**src/rtl/wave_sched_ctrl.sv**
```systemverilog
// Table-driven sequencer for the waveform generator: LOAD/BLANK/RUN per entry, decimated sample mux.
// Optional per-entry output attenuation is enabled by defining WAVE_SCHED_ATTEN_EN.
module wave_sched_ctrl #(
  parameter int unsigned DEPTH      = 4,
  parameter int unsigned DWELL_W    = 24,
  parameter int unsigned BLANK_CYC  = 4,
  parameter int unsigned SAMPLE_DIV = 50,
  localparam int unsigned AW        = (DEPTH > 1) ? $clog2(DEPTH) : 1
) (
  input  logic               clk,
  input  logic               rst,
  input  logic               cfg_we,
  input  logic [AW-1:0]      cfg_addr,
  input  logic [2:0]         cfg_wave,
  input  logic [1:0]         cfg_sel,
  input  logic [1:0]         cfg_dc,
  input  logic [DWELL_W-1:0] cfg_dwell,
  input  logic               cfg_last,
`ifdef WAVE_SCHED_ATTEN_EN
  input  logic [1:0]         cfg_atten,
`endif
  input  logic               start,
  input  logic               stop,
  input  logic               loop,
  input  logic signed [15:0] square_in,
  input  logic signed [15:0] saw_in,
  input  logic signed [15:0] trig_in,
  input  logic signed [15:0] sin_in,
  input  logic signed [15:0] ecg_in,
  output logic [1:0]         gen_sel,
  output logic [1:0]         gen_dc,
  output logic               gen_dc_in,
  output logic signed [15:0] sample_out,
  output logic               sample_valid,
  output logic [AW-1:0]      entry_idx,
  output logic               busy,
  output logic               done
);

  localparam int unsigned BW = $clog2(BLANK_CYC + 1);
  localparam int unsigned DW = $clog2(SAMPLE_DIV);

  localparam logic [2:0] StIdle  = 3'd0;
  localparam logic [2:0] StLoad  = 3'd1;
  localparam logic [2:0] StBlank = 3'd2;
  localparam logic [2:0] StRun   = 3'd3;
  localparam logic [2:0] StDone  = 3'd4;

  logic [2:0]         tbl_wave  [DEPTH];
  logic [1:0]         tbl_sel   [DEPTH];
  logic [1:0]         tbl_dc    [DEPTH];
  logic [DWELL_W-1:0] tbl_dwell [DEPTH];
  logic               tbl_last  [DEPTH];

  logic [2:0]         state_q, state_d;
  logic [AW-1:0]      idx_q, idx_d;
  logic [AW-1:0]      entry_idx_q;
  logic [1:0]         gen_sel_q, gen_dc_q;
  logic [2:0]         wave_q;
  logic [DWELL_W-1:0] dwell_q;
  logic               last_q;
  logic [BW-1:0]      blank_q;
  logic [DW-1:0]      div_q;
  logic signed [15:0] sample_q;
  logic               valid_q;
  logic               do_adv, end_seq, load_hit, capture;
  logic signed [15:0] raw_sample, sel_sample;

`ifdef WAVE_SCHED_ATTEN_EN
  logic [1:0] tbl_atten [DEPTH];
  logic [1:0] atten_q;
`endif

  // Table has no reset; contents are undefined until written.
  always_ff @(posedge clk) begin
    if (cfg_we) begin
      tbl_wave[cfg_addr]  <= cfg_wave;
      tbl_sel[cfg_addr]   <= cfg_sel;
      tbl_dc[cfg_addr]    <= cfg_dc;
      tbl_dwell[cfg_addr] <= cfg_dwell;
      tbl_last[cfg_addr]  <= cfg_last;
`ifdef WAVE_SCHED_ATTEN_EN
      tbl_atten[cfg_addr] <= cfg_atten;
`endif
    end
  end

  assign load_hit = (state_q == StLoad) && (tbl_dwell[idx_q] != '0);

  always_comb begin
    state_d = state_q;
    idx_d   = idx_q;
    do_adv  = 1'b0;
    end_seq = 1'b0;
    unique case (state_q)
      StIdle: begin
        if (start && !stop) begin
          state_d = StLoad;
          idx_d   = '0;
        end
      end
      StLoad: begin
        end_seq = tbl_last[idx_q] || (idx_q == AW'(DEPTH - 1));
        if (tbl_dwell[idx_q] == '0) do_adv = 1'b1;
        else                        state_d = StBlank;
      end
      StBlank: begin
        if (blank_q == BW'(BLANK_CYC - 1)) state_d = StRun;
      end
      StRun: begin
        end_seq = last_q || (idx_q == AW'(DEPTH - 1));
        if (dwell_q == DWELL_W'(1)) do_adv = 1'b1;
      end
      StDone:  state_d = StIdle;
      default: state_d = StIdle;
    endcase
    if (do_adv) begin
      if (end_seq) begin
        if (loop) begin
          state_d = StLoad;
          idx_d   = '0;
        end else begin
          state_d = StDone;
        end
      end else begin
        state_d = StLoad;
        idx_d   = idx_q + AW'(1);
      end
    end
    if (stop && (state_q != StIdle)) state_d = StIdle;
  end

  always_comb begin
    unique case (wave_q)
      3'd0:    raw_sample = square_in;
      3'd1:    raw_sample = saw_in;
      3'd2:    raw_sample = trig_in;
      3'd3:    raw_sample = sin_in;
      3'd4:    raw_sample = ecg_in;
      default: raw_sample = '0;
    endcase
`ifdef WAVE_SCHED_ATTEN_EN
    sel_sample = raw_sample >>> atten_q;
`else
    sel_sample = raw_sample;
`endif
  end

  // Capture one clock ahead so data and strobe leave the block aligned on RUN clock k*SAMPLE_DIV;
  // requiring the next state to be RUN drops a capture on the last RUN clock or on stop.
  assign capture = (state_q == StRun) && (state_d == StRun) && (div_q == DW'(SAMPLE_DIV - 2));

  always_ff @(posedge clk) begin
    if (rst) begin
      state_q     <= StIdle;
      idx_q       <= '0;
      entry_idx_q <= '0;
      gen_sel_q   <= '0;
      gen_dc_q    <= '0;
      wave_q      <= '0;
      dwell_q     <= '0;
      last_q      <= 1'b0;
      blank_q     <= '0;
      div_q       <= '0;
      sample_q    <= '0;
      valid_q     <= 1'b0;
`ifdef WAVE_SCHED_ATTEN_EN
      atten_q     <= '0;
`endif
    end else begin
      state_q <= state_d;
      idx_q   <= idx_d;
      if (load_hit) begin
        entry_idx_q <= idx_q;
        gen_sel_q   <= tbl_sel[idx_q];
        gen_dc_q    <= tbl_dc[idx_q];
        wave_q      <= tbl_wave[idx_q];
        dwell_q     <= tbl_dwell[idx_q];
        last_q      <= tbl_last[idx_q];
`ifdef WAVE_SCHED_ATTEN_EN
        atten_q     <= tbl_atten[idx_q];
`endif
      end else if (state_q == StRun) begin
        dwell_q <= dwell_q - DWELL_W'(1);
      end
      blank_q <= (state_q == StBlank) ? blank_q + BW'(1) : '0;
      if (state_q == StRun) div_q <= (div_q == DW'(SAMPLE_DIV - 1)) ? '0 : div_q + DW'(1);
      else                  div_q <= '0;
      valid_q <= capture;
      if (capture)                                         sample_q <= sel_sample;
      else if ((state_d == StIdle) || (state_d == StBlank)) sample_q <= '0;
    end
  end

  assign gen_sel      = gen_sel_q;
  assign gen_dc       = gen_dc_q;
  assign gen_dc_in    = (state_q == StBlank) || (state_q == StRun);
  assign busy         = (state_q == StLoad) || (state_q == StBlank) || (state_q == StRun);
  assign done         = (state_q == StDone);
  assign sample_out   = sample_q;
  assign sample_valid = valid_q;
  assign entry_idx    = entry_idx_q;

endmodule

```
**config.mk**
```make
export PLATFORM = asap7
export DESIGN_NAME = wave_sched_ctrl
export DESIGN_NICKNAME = d
export VERILOG_FILES = /design/src/rtl/wave_sched_ctrl.sv
export SDC_FILE = /design/constraint.sdc
export NUM_CORES = 1
export LEC_CHECK = 0
export BUFFER_PORTS_ARGS = -buffer_cell BUFx3_ASAP7_75t_R
export CAP_MARGIN = 15
export CORE_MARGIN = 2.5
export CORE_UTILIZATION = 50
export CORNER = TC
export DETAILED_ROUTE_END_ITERATION = 6
export PLACE_DENSITY_LB_ADDON = 0.2
export SETUP_SLACK_MARGIN = 15.0
export SYNTH_ARGS = -nofsm -noshare
export SYNTH_HDL_FRONTEND = slang
export SYNTH_SLANG_ARGS = --single-unit
```
**constraint.sdc**
```tcl
# times in ps, capacitances in fF
create_clock -name clk -period 550 [get_ports clk]
set_input_delay 55 -clock clk [delete_from_list [all_inputs] [get_ports clk]]
set_output_delay 55 -clock clk [all_outputs]
set_load 2 [all_outputs]
```
---- Yosys cells after proc, flatten, opt, wreduce, memory -nomap -nowiden ----
Memory sizes are Yosys's and may differ from the RTL's. A register that Yosys moved wholly into a read port is not among the register bits.
Index checks and enable logic that the tools add are counted.
word-level totals
  logic and storage cells ................. 83
  memories kept ........................... 5
  memory bits (writable) .................. 128
  register bits ........................... 58
memory list
  memory     depth  width  read ports  clocked after Yosys merged registers in  write ports  RTL line  source
  tbl_dwell  4      24     1           1                                        1            52        logic [DWELL_W-1:0] tbl_dwell [DEPTH];
  tbl_wave   4      3      1           1                                        1            49        logic [2:0] tbl_wave [DEPTH];
  tbl_dc     4      2      1           1                                        1            51        logic [1:0] tbl_dc [DEPTH];
  tbl_sel    4      2      1           1                                        1            50        logic [1:0] tbl_sel [DEPTH];
  tbl_last   4      1      1           1                                        1            53        logic tbl_last [DEPTH];
operators by class
  $add $sub $neg .......................... 4
  reductions and logical operators ........ 22
  mux-type cells .......................... 26
  equal/unequal tests ..................... 15
  bitwise operators ....................... 2
operators with widths
  cell                   number
  $pmux 16 s5            1
  $mux 24                2
  $mux 16                2
  $eq 24x1->1 const B    1
  $logic_not 24->1       1
  $reduce_bool 24->1     1
  $sub 24x1->24 const B  1
  $eq 3x2->1 const B     7
  $mux 3                 7
  $mux 2                 7
  $eq 6x6->1 const B     2
  $pmux 3 s4             1
  $logic_not 3->1        3
  $add 6x1->6 const B    1
  $eq 3x1->1 const B     2
  $eq 3x3->1 const B     2
  $logic_or 1x1->1       6
  $logic_and 1x1->1      5
  $mux 1                 4
  $pmux 1 s2             2
  $reduce_bool 2->1      2
  $add 3x1->3 const B    1
  $reduce_bool 3->1      1
  $reduce_or 3->1        1
  other kinds (5)        6

---- Longest topological paths before layout ----
Gate-level depths: netlist of the first run.
  depth in word-level cells ............... 10
  depth in mapped cells ................... 11
  depth with buffers taken out ............ 7

---- Least setup slack after synthesis of the first run ----
No wires, ideal clock.
  path type ............................... reg2reg
  start point ............................. reg idx_q[1]
  end point ............................... reg sample_q[0] (netlist: sample_out[0])
  path slack .............................. 151.1 ps
  period minus slack after synthesis ...... 398.9 ps
  path buffers ............................ 5
  data arrival time ....................... 377.6 ps
  stages on the path, launching flop included .. 12
  path through ............................ DFFHQNx1 -> BUFx6f -> BUFx12f -> BUFx4f -> OA211x2 -> OR4x1 -> OR4x1 -> OR5x1 -> AO22x2 -> BUFx6f -> BUFx12f -> OAI22x1
on the way
  word-level cells in the longest chain between the ends .. 10
  elaborated cells between the ends (all ways) .. 15
  those cells by class .................... 3 x eq/ne; 5 x mux; 7 x reduce/logical
RTL lines
  element                                       RTL line  source
  start, declared                               56        logic [AW-1:0] idx_q, idx_d;
  start signal, assigned                        172       idx_q <= idx_d;
  $eq 2x2->1 (*)                                103, 111
  $logic_or 1x1->1 (on tied branches)           111, 103
  $pmux 1 s2 (*)                                95        unique case (state_q)
  $mux 3 (*)                                    118       if (end_seq) begin
  $mux 3 (*)                                    117       if (do_adv) begin
  $mux 3 (*)                                    130       if (stop && (state_q != StIdle)) state_d = StIdle;
  $eq 3x2->1                                    151       assign capture = (state_q == StRun) && (state_d == StRun) && (div_q == DW'(SAMPLE_DIV - 2));
  $logic_and 1x1->1 (2 in series)               151
  $mux 16 or $reduce_bool 2->1 (tied branches)  -
  end signal, assigned                          190       if (capture) sample_q <= sel_sample;
  end, declared                                 64        logic signed [15:0] sample_q;
Mark *: on every way between the ends. The rest lies on a longest branch, timed or not.
A chain may end at the register's enable or synchronous reset.

==> results of run 1 <==
## cell usage in the layout (no fill, tap or decap), drive strengths merged, types with 3 or more instances in the layout
cell type and instances:
AND3 33, AO21 167, AO32 7, OR5 4
NOR2 147, OA21 47, DFFHQN 193, OA211 69
AOI22 3, OR3 19, NAND2 86, INV 126
AND5 7, AO22 18, OR4 22, XOR2 4
AO222 12, OAI21 9, AOI21 20, OAI22 17
AO221 3, BUF 211, AND4 9, XNOR2 5
AND2 38, OR2 9
## routing by layer
layer  track usage  part of all wire  wire (µm)
M2           0.194              0.42       1360
M3           0.142              0.43       1400
M4          0.0258             0.099        323
M5          0.0335             0.056        184
M6               0                 0          0
M7               0                 0          0
## power by group through the flow
stage               Sequential [mW]  Clock [mW]  Combinational [mW]
floorplan                     0.546           0               0.196
global placement              0.552           0               0.232
detailed placement            0.552           0               0.233
CTS                           0.538       0.387               0.239
global route                  0.540       0.399               0.251
finish                        0.537       0.383               0.239
## layout make-up
cell class                      count  area (µm²)  share of cell area
Multi-Input combinational cell    762        75.8               0.463
Clock inverter                      7       0.831             0.00508
Clock buffer                       23        5.63              0.0344
Timing Repair Buffer              188        16.2              0.0988
Inverter                          120        5.25              0.0321
Tap cell                          124        3.62              0.0221
Sequential cell                   193        56.3               0.344
## final timing paths
check                       end  slack (ps)     startpoint  depth (start not counted)
setup / recovery   entry_idx[1]          39       idx_q[1]                          8
setup reg to reg   entry_idx[1]          39       idx_q[1]                          8
hold reg to reg   sample_out[1]          52  sample_out[1]                          1
hold / removal      dwell_q[21]           7            rst                          2
## cells by family (layout without fill, tap and decap cells)
family                    count (synthesis)  after routing  synth area share
AOI/OAI and AO/OA                       377            377             0.281
and+or+nand+nor                         376            376             0.235
DFF                                     193            193             0.390
xor gates and xnor gates                  9              9            0.0100
buffers and inverters                   201            338            0.0839
## state kept, by name (all words and copies together) (netlist names), 3 cells and up
name / count
blank_q: 3
div_q: 6
dwell_q: 24
sample_out: 16
state_q: 3
tbl_dc: 8
tbl_dwell: 96
tbl_last: 4
tbl_sel: 8
tbl_wave: 12
wave_q: 3
## per-stage QoR
step           utilization  instances  worst slack [ps]  power, mW
2_1_floorplan            -       1156               151      0.742
3_3_place_gp         0.547       1355              81.3      0.784
3_5_place_dp         0.547       1355              78.1      0.785
4_1_cts              0.578       1417              72.3       1.16
5_1_grt              0.578       1417              37.3       1.19
6_report             0.578       1417              39.1       1.16
## worst max-delay path, stage by stage (launching register included)
cell	delay [ps]
DFFHQNx3	69
BUFx10	44
OA211x2	65
OR4x1	41
OR4x1	57
OA31x2	54
BUFx6f	44
NAND2x1	19
OA211x2	33
## what timing repair did
action	in CTS	in global routing
resized for setup	0	0
hold buffers	32	0
setup endpoints to repair	0	0
setup buffers	0	0
endpoints found under the hold margin	128	0
==> results.cfg, run 1 <==
[global_route]
grt_pass1_wl_mm = 5.03
grt_max_degree = 133
grt_use_total = 0.0805
gr-total-overflow = 0
grt_pass1_vias = 9496

[clocking]
clockRootBuffer = BUFx4
numCtsBuffers = 17
cts_tree = done
cts.path.max_buffers = 2
path_clk_slew_ps = 18
cts.sinks = 193
htree_levels = 4
clk_latency_ps = 88

[timing]
relSlewSlack = 0.298
setup_viol = 0
rsz0062_at_grt = no
hold_violations = 0
tightestPinTransition_ps = 224
tns_ps = 0
fin_crit_sh = 0.929
holdWs_ps = 6.77
skew_ps = 7.64
min_period_ps = 511
slew_violations = 0
fmax_mhz = 1960

[synthesis]
synthDistinctLibCells = 35
avgSynthCellArea_um2 = 0.125
async_flop_share = 0
synth_seq_cells = 193
synth_area_leaders = DFFHQNx1 39%, AO21x1 10%, NOR2x1 8.9%
netlist_area_um2 = 144
yosys_warnings = 1
synth_area_leader_cell = DFFHQNx1
synthCells = 1156
yosysTopAreaCellShare = 0.390
synth_top_flop_cell = DFFHQNx1
synth_common_cells = 193 x DFFHQNx1, 167 x AO21x1, 147 x NOR2x1
syn_nets = 1276
synth_most_common_cell = DFFHQNx1
ys_seq_area_frac = 0.390

[floorplanning]
chipWidth_um = 22.0
dieArea_um2 = 483
dieHeight_um = 22.0
io_pins = 146
core_um2 = 283
initial_core_util = 0.509
std_cell_rows = 62

[drt]
antenna_left = 0
route.detailed.drc = 0
dr_total_vias = 10528
drt-total-wl_mm = 3.27
dr.pass1.iters = 4
via_per_inst = 7.43
post_drt_wl_per_cell_um = 2.30
drt_iter0_markers = 257

[place]
placed_area_um2 = 155
dp_hpwl_mm = 2.37
gp_congestion = 0.560
io_buffers = 145

[outcome]
outcome = finished clean

[critical_path]
critPathKind = flip-flop to flip-flop
start_kind = flip-flop
arrival_ps = 582
worstPathRequired_ps = 621
crit_fanout = 132
cp-end-kind = flip-flop

[cells_and_area]
nFillCells = 1535
diodes = 0
syn2layout_area_growth_pct = 13.5
design_area_um2 = 164
drive_gt1_frac = 0.315
layout.nets = 1402

[power_and_ir_drop]
p_clk_frac = 0.330
leakage_nw = 144
power_switching_uw = 301
ir_drop_mv = 2.73
powerDensity_nw_per_um2 = 7090
seqPwrFrac = 0.464
combPwrFrac = 0.206
p_sw_frac = 0.260
p_int_uw = 857

[run]
drv_cap = 0

[worst_hold_path]
hold_path_class = input port to flip-flop
Note: power is estimated with default switching activity, not from simulation.
==> run 2: changes to the inputs <==
--- a/config.mk
+++ b/config.mk
@@ -12,6 +12,7 @@
 export CORNER = TC
 export DETAILED_ROUTE_END_ITERATION = 6
 export PLACE_DENSITY_LB_ADDON = 0.2
+export REMOVE_ABC_BUFFERS = 1
 export SETUP_SLACK_MARGIN = 15.0
 export SYNTH_ARGS = -nofsm -noshare
 export SYNTH_HDL_FRONTEND = slang
==> run 2 against run 1 <==
Effect of this change:
- sequential cell count is the same
- fmax grew 6.4%
- die area is the same
- register-to-register slack gained 31 ps
- worst hold slack lost 1.0 ps
==> results.cfg, run 2 (synthesized netlist as in run 1, its figures left out) <==
[cells_and_area]
diodes = 0
largest_reg_flops = 96
layout.nets = 1411
syn2layout_area_growth_pct = 14.1
drive_gt1_frac = 0.320
top_register = tbl_dwell
final_cell_mix = 192 x DFFHQNx1, 167 x AO21x1, 156 x BUFx3
final_common_cell = DFFHQNx1
final_cells = 1426
final_util = 0.581

[global_route]
grt_pass1_wl_mm = 4.88
grt_use_total = 0.0768
grt_max_degree = 106
gr-total-overflow = 0
grt_pass1_vias = 9327

[timing]
hold_violations = 0
setup_viol = 0
rsz0062_at_grt = no
relSlewSlack = 0.301
fin_ws_ps = 69.7
skew_ps = 8.10
fin_crit_sh = 0.873
fmax_mhz = 2080
slew_violations = 0
min_period_ps = 480
tightestPinTransition_ps = 224

[critical_path]
worstPathRequired_ps = 617
cp-endpoint = sample_out[1]
timing.rr.end = sample_out[1]
crit_fanout = 105
r2r_start = idx_q[1]
cp-end-kind = flip-flop
rrSetupSlack_ps = 70
critPathKind = flip-flop to flip-flop
start_kind = flip-flop
critPathLaunch = idx_q[1]
arrival_ps = 547
worstRegToRegCells = 7

[floorplanning]
chipWidth_um = 22.0
std_cell_rows = 62
io_pins = 146
initial_core_util = 0.509
dieHeight_um = 22.0
dieArea_um2 = 483
core_um2 = 283

[place]
dp_hpwl_mm = 2.26
post-place-ws_ps = 94.3
dp.cells = 1360
io_buffers = 145
gp_congestion = 0.560

[clocking]
cts.path.max_buffers = 2
clockRootBuffer = BUFx4
cts_tree = done
numCtsBuffers = 17
htree_levels = 4
cts.sinks = 193
postCtsResizedCells = 0
clk_latency_ps = 88
path_clk_slew_ps = 20

[drt]
wl_m3_mm = 1.37
drt_iter0_markers = 235
dr_total_vias = 10418
route.detailed.drc = 0
dr_wl_m4_um = 296
via_per_inst = 7.31
drt-total-wl_mm = 3.15
drt-m2-wl_mm = 1.41
post_drt_wl_per_cell_um = 2.21
antenna_left = 0
dr.pass1.iters = 4

[power_and_ir_drop]
power_mw = 1.17
ir_drop_mv = 2.81
leakage_nw = 146
powerDensity_nw_per_um2 = 7100

[worst_hold_path]
holdPathStages = 3
hold_path_class = input port to flip-flop

[run]
drv_cap = 0

[outcome]
outcome = finished clean
-- run 2: cell count changes in the layout (fill, tap and decap cells not counted), sizes merged --
cell | previous run | this run
CKINVDC | 1 | 0
BUF | 211 | 222
INV | 126 | 125
-- run 2: how the worst min path moves through the flow --
stage	startpoint	end
CTS	loop	state_q[0]
global route	cfg_dwell[8]	tbl_dwell[0][8]
floorplan	rst	dwell_q[0]
finish	cfg_dwell[8]	tbl_dwell[1][8]
global placement	sample_out[0]	sample_out[0]
detailed placement	sample_out[1]	sample_out[1]
-- run 2: critical path, stage by stage (launching register included) --
cell and delay (ps):
DFFHQNx3 69, BUFx10 44, OA211x2 55, OR4x1 45
OR4x1 55, OR5x1 58, AO22x2 66, OAI22x1 27
-- run 2: final cells by class --
class                      count  area [µm²]
sequential                   193        56.3
fill                        1526         118
clock buffer                  25        5.95
tap                          124        3.62
inverter                     120        5.25
multi-input combinational    762        75.8
timing repair buffer         197        17.1
clock inverter                 5       0.539
-- run 2: where the power goes --
group	switching, mW	internal, mW
logic	0.0997	0.139
registers	0.0431	0.494
clock network	0.155	0.236
-- run 2: per-layer routing --
metal | vias to the layer above | part of all wire | track usage
M6 | 0 | 0 | 0
M7 | - | 0 | 0
M2 | 5580 | 0.45 | 0.194
M5 | 0 | 0.020 | 0.0148
M1 | 4241 | - | -
M4 | 64 | 0.094 | 0.0254
M3 | 533 | 0.44 | 0.139
-- run 2: what timing repair did --
action	in CTS	in global routing
endpoints found under the setup margin	0	0
hold endpoints to repair	129	6
hold buffers	33	3
setup buffers	0	0
-- run 2: stage by stage --
stage	cell area (µm²)	hold WS, ps	setup TNS (ps)
2_1_floorplan	137	49.7	-12534
3_3_place_gp	155	51.7	0
3_5_place_dp	155	52.0	0
4_1_cts	164	0.377	0
5_1_grt	164	0.0672	0
6_report	164	5.73	0
==> run 3: changes to the inputs <==
--- a/config.mk
+++ b/config.mk
@@ -5,6 +5,7 @@
 export SDC_FILE = /design/constraint.sdc
 export NUM_CORES = 1
 export LEC_CHECK = 0
+export ABC_AREA = 1
 export BUFFER_PORTS_ARGS = -buffer_cell BUFx3_ASAP7_75t_R
 export CAP_MARGIN = 15
 export CORE_MARGIN = 2.5
==> run 3 against run 2 <==
Effect of this change:
- routed wire length is 1.4% higher
- combinational power is 4% higher
- area after synthesis is 2.6% higher
- global-route usage is 0.086 points higher
- cell count is 0.49% higher
- final area is 1.3% higher
- first-iteration DRC count is 0.85% lower
- setup slack worse by 12 ps
- register-to-register slack worse by 12 ps
- clock-buffer cell count is 2 lower
- fmax is 2.5% lower
- total power is 3.2% lower
- critical path type unchanged
- highest routed layer unchanged
==> results.cfg, run 3 <==
[critical_path]
cp_cell_sequence = BUFx6f -> NOR2x1 -> OAI21x1 -> OAI21x1 -> NOR2x1 -> NAND2x1 -> NOR2x2 -> NAND3x2 -> OAI21x1 -> NOR3x2 -> AOI21x1 -> BUFx3 -> NAND2x1 -> AOI21x1
cp-end-kind = flip-flop
crit_fanout = 47
critPathMaxStageDelay_ps = 80
cpMostUsedCell = OAI21x1
worstPathRequired_ps = 616
critPathKind = flip-flop to flip-flop
arrival_ps = 559
start_kind = flip-flop
crit_slowest_cell = DFFHQNx2

[timing]
fin_crit_sh = 0.896
fmax_mhz = 2030
skew_ps = 9.95
rsz0062_at_grt = no
setup_viol = 0
hold_violations = 0
holdWs_ps = 3.81
slew_violations = 0
min_period_ps = 493
fin_ws_ps = 57.2
tightestPinTransition_ps = 248
relSlewSlack = 0.224

[power_and_ir_drop]
p_int_uw = 812
combPwrFrac = 0.219
leakage_nw = 147
power_mw = 1.13
p_clk_frac = 0.304
power_switching_uw = 317
ir_drop_mv = 2.52
seqPwrFrac = 0.477
p_sw_frac = 0.281
powerDensity_nw_per_um2 = 6780

[drt]
drt_iter0_markers = 233
drt-total-wl_mm = 3.19
route.detailed.drc = 0
post_drt_wl_per_cell_um = 2.23
antenna_left = 0
dr_total_vias = 10377
dr.pass1.iters = 4
via_per_inst = 7.24

[synthesis]
synth_seq_cells = 193
yosys_warnings = 1
synthCells = 1153
synthDistinctLibCells = 40
avgSynthCellArea_um2 = 0.128
ys_seq_area_frac = 0.381
synth_area_leader_cell = DFFHQNx1
async_flop_share = 0
yosysTopAreaCellShare = 0.381
synth_area_leaders = DFFHQNx1 38%, NOR2x1 13%, AO21x1 8.3%
synth_most_common_cell = NOR2x1
synth_top_flop_cell = DFFHQNx1
netlist_area_um2 = 148
synth_common_cells = 220 x NOR2x1, 193 x DFFHQNx1, 141 x AO21x1

[global_route]
grt_pass1_wl_mm = 4.95
grt_max_degree = 65
grt_use_total = 0.0776
grt_pass1_vias = 9243
gr-total-overflow = 0

[clocking]
clk_latency_ps = 90
numCtsBuffers = 17
post-cts-setup-buffers = 0
postCtsResizedCells = 0
clockRootBuffer = BUFx4
htree_levels = 4
cts.sinks = 193
path_clk_slew_ps = 20
cts_tree = done
cts.path.max_buffers = 2

[cells_and_area]
seq_area_um2 = 56.3
final_cell_mix = 220 x NOR2x1, 192 x DFFHQNx1, 156 x BUFx3
final_util = 0.581
final_common_cell = NOR2x1
drive_gt1_frac = 0.273
nFillCells = 1570
multi_input_area_um2 = 80.7
largest_reg_flops = 96
layout.nets = 1417
diodes = 0
syn2layout_area_growth_pct = 12.7
top_register = tbl_dwell

[floorplanning]
chipWidth_um = 22.2
dieHeight_um = 22.2
io_pins = 146
core_um2 = 287
dieArea_um2 = 493
std_cell_rows = 62
initial_core_util = 0.516

[place]
gp_congestion = 0.581
io_buffers = 145
post-place-ws_ps = 75.1
dp_hpwl_mm = 2.31

[outcome]
outcome = finished clean

[worst_hold_path]
hold_path_class = input port to flip-flop

[run]
drv_cap = 0
==> run 3: stage by stage <==
stage | TNS (ps) | instances | instance area [µm²]
3_5_place_dp | 0 | 1366 | 158
4_1_cts | 0 | 1431 | 166
6_report | 0 | 1433 | 167
3_3_place_gp | 0 | 1366 | 158
5_1_grt | 0 | 1433 | 167
2_1_floorplan | -9042 | 1081 | 140
==> run 3: cell type report <==
type                       instances  area share
multi-input combinational        815       0.485
sequential                       193       0.338
timing repair buffer             197       0.102
clock buffer                      23      0.0283
tap                              124      0.0217
inverter                          73      0.0203
clock inverter                     8     0.00473
==> run 3: layer usage <==
metal,GRT usage,wire [µm],vias up
M1,-,-,4180
M2,0.198,1440,5565
M3,0.135,1340,548
M4,0.0255,309,84
M5,0.0209,106,0
M6,0,0,0
M7,0,0,-
==> run 3: worst paths after layout <==
check | from | to | slack (ps) | cells past startpoint
setup / recovery | idx_q[0] | sample_out[11] | 57 | 14
hold / removal | cfg_dwell[12] | tbl_dwell[3][12] | 4 | 3
setup reg to reg | idx_q[0] | sample_out[11] | 57 | 14
hold reg to reg | last_q | last_q | 60 | 1
==> run 3: power by group through the flow <==
stage | Clock, mW | Sequential (mW) | Combinational [mW]
2_1_floorplan | 0 | 0.548 | 0.198
3_3_place_gp | 0 | 0.553 | 0.241
3_5_place_dp | 0 | 0.553 | 0.243
4_1_cts | 0.347 | 0.539 | 0.248
5_1_grt | 0.359 | 0.541 | 0.260
6_report | 0.343 | 0.538 | 0.248
==> run 3: kinds of logic after synthesis <==
logic type      Yosys count  share of synthesized area
compound gates          355                      0.257
buf+inv                 145                     0.0731
xor+xnor                  5                    0.00542
flops                   193                      0.381
simple gates            455                      0.284
==> run 3: timing repair <==
| item | CTS | global route |
|---|---|---|
| endpoints found under the hold margin | 129 | 5 |
| hold buffers | 34 | 2 |
| setup endpoints to repair | 0 | 0 |
==> run 3: critical path: cells and delay by family (launching register included) <==
kind                   cells  cell delay [ps]
AND/OR/NAND/NOR            7              145
AO/OA/AOI/OAI              5              112
buffers and inverters      2              107
flip-flops                 1               80
